File: src/rtl/vga_timing_gen.sv
// vga_timing_gen: 1280x720@60 raster timing with registered sync/de/coords.
// VGA_TIMING_ALIGN_EN adds one en-qualified stage on hsync, vsync and de.
module vga_timing_gen #(
    parameter int unsigned H_ACTIVE = 1280,
    parameter int unsigned H_FP     = 110,
    parameter int unsigned H_SYNC   = 40,
    parameter int unsigned H_BP     = 220,
    parameter int unsigned V_ACTIVE = 720,
    parameter int unsigned V_FP     = 5,
    parameter int unsigned V_SYNC   = 5,
    parameter int unsigned V_BP     = 20,
    parameter bit          SYNC_POL = 1'b1
) (
    input  logic        clk,
    input  logic        rst_n,
    input  logic        en,
    output logic        hsync,
    output logic        vsync,
    output logic        de,
    output logic [11:0] x_pos,
    output logic [11:0] y_pos,
    output logic        frame_tick
);

    localparam logic [11:0] H_TOTAL = 12'(H_SYNC + H_BP + H_ACTIVE + H_FP);
    localparam logic [11:0] V_TOTAL = 12'(V_SYNC + V_BP + V_ACTIVE + V_FP);
    localparam logic [11:0] H_SYNC_W = 12'(H_SYNC);
    localparam logic [11:0] V_SYNC_W = 12'(V_SYNC);
    localparam logic [11:0] H_ACT_BEG = 12'(H_SYNC + H_BP);
    localparam logic [11:0] H_ACT_END = 12'(H_SYNC + H_BP + H_ACTIVE);
    localparam logic [11:0] V_ACT_BEG = 12'(V_SYNC + V_BP);
    localparam logic [11:0] V_ACT_END = 12'(V_SYNC + V_BP + V_ACTIVE);

    logic [11:0] h_cnt;
    logic [11:0] v_cnt;
    logic        h_last;
    logic        v_last;
    logic        hs_c;
    logic        vs_c;
    logic        de_c;
    logic        tick_c;
    logic [11:0] x_c;
    logic [11:0] y_c;
    logic        hs_r;
    logic        vs_r;
    logic        de_r;

    always_comb begin
        h_last = (h_cnt == H_TOTAL - 12'd1);
        v_last = (v_cnt == V_TOTAL - 12'd1);
        hs_c   = (h_cnt < H_SYNC_W) ? SYNC_POL : ~SYNC_POL;
        vs_c   = (v_cnt < V_SYNC_W) ? SYNC_POL : ~SYNC_POL;
        de_c   = (h_cnt >= H_ACT_BEG) && (h_cnt < H_ACT_END) &&
                 (v_cnt >= V_ACT_BEG) && (v_cnt < V_ACT_END);
        x_c    = de_c ? h_cnt - H_ACT_BEG : 12'hFFF;
        y_c    = de_c ? v_cnt - V_ACT_BEG : 12'hFFF;
        tick_c = h_last && (v_cnt == V_ACT_END - 12'd1);
    end

    always_ff @(posedge clk or negedge rst_n) begin
        if (!rst_n) begin
            h_cnt <= '0;
            v_cnt <= '0;
        end else if (en) begin
            if (h_last) begin
                h_cnt <= '0;
                v_cnt <= v_last ? 12'd0 : v_cnt + 12'd1;
            end else begin
                h_cnt <= h_cnt + 12'd1;
            end
        end
    end

    // Outputs decode the counter value seen before the edge.
    always_ff @(posedge clk or negedge rst_n) begin
        if (!rst_n) begin
            hs_r       <= ~SYNC_POL;
            vs_r       <= ~SYNC_POL;
            de_r       <= 1'b0;
            x_pos      <= 12'hFFF;
            y_pos      <= 12'hFFF;
            frame_tick <= 1'b0;
        end else begin
            frame_tick <= en & tick_c;
            if (en) begin
                hs_r  <= hs_c;
                vs_r  <= vs_c;
                de_r  <= de_c;
                x_pos <= x_c;
                y_pos <= y_c;
            end
        end
    end

`ifdef VGA_TIMING_ALIGN_EN
    logic hs_d;
    logic vs_d;
    logic de_d;

    // Matches the registered colour output of the pixel stage.
    always_ff @(posedge clk or negedge rst_n) begin
        if (!rst_n) begin
            hs_d <= ~SYNC_POL;
            vs_d <= ~SYNC_POL;
            de_d <= 1'b0;
        end else if (en) begin
            hs_d <= hs_r;
            vs_d <= vs_r;
            de_d <= de_r;
        end
    end

    assign hsync = hs_d;
    assign vsync = vs_d;
    assign de    = de_d;
`else
    assign hsync = hs_r;
    assign vsync = vs_r;
    assign de    = de_r;
`endif

endmodule

File: config.mk
export PLATFORM = ihp-sg13g2
export DESIGN_NAME = vga_timing_gen
export DESIGN_NICKNAME = d
export VERILOG_FILES = /design/src/rtl/vga_timing_gen.sv
export SDC_FILE = /design/constraint.sdc
export NUM_CORES = 1
export LEC_CHECK = 0
export BUFFER_PORTS_ARGS = -buffer_cell sg13g2_buf_2
export CORE_MARGIN = 17
export CORE_UTILIZATION = 58
export DETAILED_ROUTE_END_ITERATION = 10
export PLACE_DENSITY = 0.81
export SYNTH_ARGS = -nofsm -noshare
export SYNTH_HDL_FRONTEND = slang
export SYNTH_SLANG_ARGS = --single-unit
File: constraint.sdc
create_clock -name clk -period 1.81 [get_ports clk]
set_input_delay 0.362 -clock clk [delete_from_list [all_inputs] [get_ports clk]]
set_output_delay 0.362 -clock clk [all_outputs]
set_load 0.02 [all_outputs]
==> results by group <==
Routing
  • Drt first pass iters: 4
  • DRT Metal2 WL: 3980 µm
  • Metal3 wire length: 3390 µm
  • Wire per inst: 21.9 µm
  • Via density per instance: about 6
  • Drc violations: 0
  • WL Metal4: 138 µm
  • First DRT Iteration DRCs: 149
  • Post-route antenna net violation count: 0
  • Routed via count: 2069
  • Drt total wl: 7500 µm

Setup path
  • CP max FO: 8
  • Crit Path Category: flop to flop
  • Crit start category: flop
  • CP Capture Type: flop
  • Arrival time at the worst endpoint: between 1.5 and 2 ns
  • CP required: 1.92 ns

STA
  • Clock Skews: 0.00407 ns
  • Relative slew slack: 85.9%
  • Final worst slack: 0.339 ns
  • RSZ-0062 raised after global routing: false
  • Max-fanout violation count: 0
  • Final period utilization: 81.3%
  • TNS Setup: 0 ns
  • Worst-margin pin slew: 0.353 ns
  • Post-layout min period: between 1 and 1.5 ns
  • Final Hold Vio Count: 0
  • Max-slew violations: 0
  • Fmax: 0.680 GHz
  • Final setup vio count: 0

Power and ir drop
  • Peak supply drop: 3.22 mV
  • Tot Pwr: 2.30 mW
  • Leakage: around 190 nW
  • Switching Share: 18.4%
  • Clk pwr share: 18.5%
  • Part of the power in registers: 72.4%
  • Internal Pwr Total: around 1.9 mW
  • Pwr dens: between 400 and 500 nW/µm²
  • P_sw: 423 µW
  • Power share of the combinational group: 9.1%

Global routing
  • Grt ovf: 0
  • First-pass GRT wire length: ~12000 µm
  • Initial antenna violation count: 0
  • Vias in the first global route: 2052
  • Tot GR Track Use: 7.00%
  • Largest net degree at the start of global routing: 9

Run
  • Maxcap violations: 0

Clocking
  • CTS Sinks: 50
  • Clk Latency, worst-skew pair: 0.23 ns
  • Num CTS Buffers: 9
  • H-tree Lvls: 3
  • Clk buf depth: 2
  • Post-cts resize count: 0
  • Post-CTS Repair Setup Buffers: 0
  • CTS Hold Bufs: 0
  • Clock transition at the registers of the reported paths: around 0.050 ns
  • CTS tree: built
  • CTS root buf: buf_4

Layout
  • Footprint of the multi-input gates: 1930 µm²
  • Final cell count without fillers: 342
  • Fraction of layout cells with a size suffix above 1: 12.9%
  • Nets@finish: 341
  • Filler cells: 410
  • Diodes inserted: 0
  • Layout area overhead: 7.01%
  • Register area: around 2400 µm²

Synth
  • Commonest cells in the netlist: 50 x dfrbpq_1, 50 x o21ai_1, 32 x inv_1
  • Mapped cell area: around 4800 µm²
  • Post-Syn Instances: 289
  • Yosys top cell area share: 50.6%
  • Syn avg cell area: 16.7 µm²
  • Synth Flop Type: dfrbpq_1
  • Yosys cell types: 29
  • Seq/Total Area, Yosys: 50.6%
  • Synth Warn #: 1
  • Syn_nets: 292
  • Area leader, netlist: dfrbpq_1
  • Largest cells by area after synthesis: dfrbpq_1 51%, o21ai_1 9.4%, xnor2_1 5.7%, nand2b_1 4.5%, buf_8 4.4%
  • Seq cells post-synth: 50

Floorplanning
  • Starting density of the core: 61.4%
  • Floorplan row count: 23
  • IO Pins: 31
  • Die Ht: 125 µm
  • Die area: between 15000 and 20000 µm²
  • Core box area: 7890 µm²
  • Die W: about 130 µm
  • Tapcell count: 0

Placement
  • Dpl ws: 0.271 ns
  • Placer Congestion: about 0.46
  • Hpwl dp: 5810 µm
  • IO buf count: 30
  • Placed Cells: 327

Hold path
  • Worst hold path class: flop to flop

Outcome
  • Outcome: completed
-- cells in the final DEF, fill, tap and decap left out, types with 9 or more instances in the layout --
| master | count |
|---|---|
| dfrbpq_1 | 50 |
| buf_4 | 9 |
| o21ai_1 | 50 |
| nor2_1 | 9 |
| buf_2 | 31 |
| xnor2_1 | 19 |
| inv_1 | 38 |
| nand2b_1 | 24 |
| nor3_1 | 9 |
| nand4_1 | 9 |
| buf_1 | 25 |
| nand2_1 | 16 |
-- power groups by stage --
stage | clock, mW | sequential [mW] | combinational, mW
after floorplan | 0 | 1.66 | 0.190
after global placement | 0 | 1.68 | 0.208
after detailed placement | 0 | 1.68 | 0.209
after CTS | 0.434 | 1.66 | 0.210
after global routing | 0.477 | 1.67 | 0.238
final | 0.425 | 1.66 | 0.209
-- state kept, by name, summed over array words and instances (netlist names) --
signal and cells:
h_cnt 12, v_cnt 12, x_pos 11, y_pos 11, de 1, frame_tick 1, hsync 1, vsync 1
-- area by class of cell --
cell class              instances  share of cell area (%)
inverters                      32                    3.36
multi-input cells             189                    37.2
flip-flops and latches         50                    47.3
clock buffers                   9                    2.52
clock inverters                 6                   0.631
repair buffers                 56                    8.93
-- kinds of logic after synthesis --
| kind of cell | synth area share, % |
|---|---|
| buf+inv | 9.52 |
| flops | 50.6 |
| xor+xnor | 8.10 |
| compound gates | 11.4 |
| mux | 0.375 |
| simple gates | 20.0 |
-- metal layers --
| metal | global-route usage (%) | up-vias | part of all wire, % |
|---|---|---|---|
| Metal1 | - | 1098 | - |
| Metal2 | 18.4 | 935 | 53 |
| Metal4 | 0 | 0 | 1.8 |
| Metal5 | 0 | - | 0 |
| Metal3 | 10.6 | 36 | 45 |
-- metrics by stage --
step	hold slack (ns)	utilization (%)	instance area, µm²
finish	0.296	65.7	5180
detailed placement	0.284	63.6	5020
CTS	0.298	65.7	5180
global placement	0.281	63.6	5020
global route	0.311	65.7	5180
floorplan	0.267	-	4840
-- path summary, 6_finish.rpt --
kind                            from         to  slack (ns)  cells past startpoint
setup / recovery            v_cnt[7]   x_pos[5]        0.34                      6
hold / removal             v_cnt[11]  v_cnt[11]        0.30                      1
setup reg to reg            v_cnt[7]   x_pos[5]        0.34                      6
hold reg to reg            v_cnt[11]  v_cnt[11]        0.30                      1
max in group asynchronous      rst_n   v_cnt[6]        1.00                      3
min in group asynchronous      rst_n   x_pos[7]        0.36                      1
-- critical path, stage by stage (launching register included) --
cell and delay [ns]:
dfrbpq_1 0.24, nor4_1 0.24, nor2b_1 0.21, a21oi_1 0.14, o21ai_1 0.22, buf_1 0.22, o21ai_1 0.10
No activity file was read; power rests on OpenSTA's default activity.
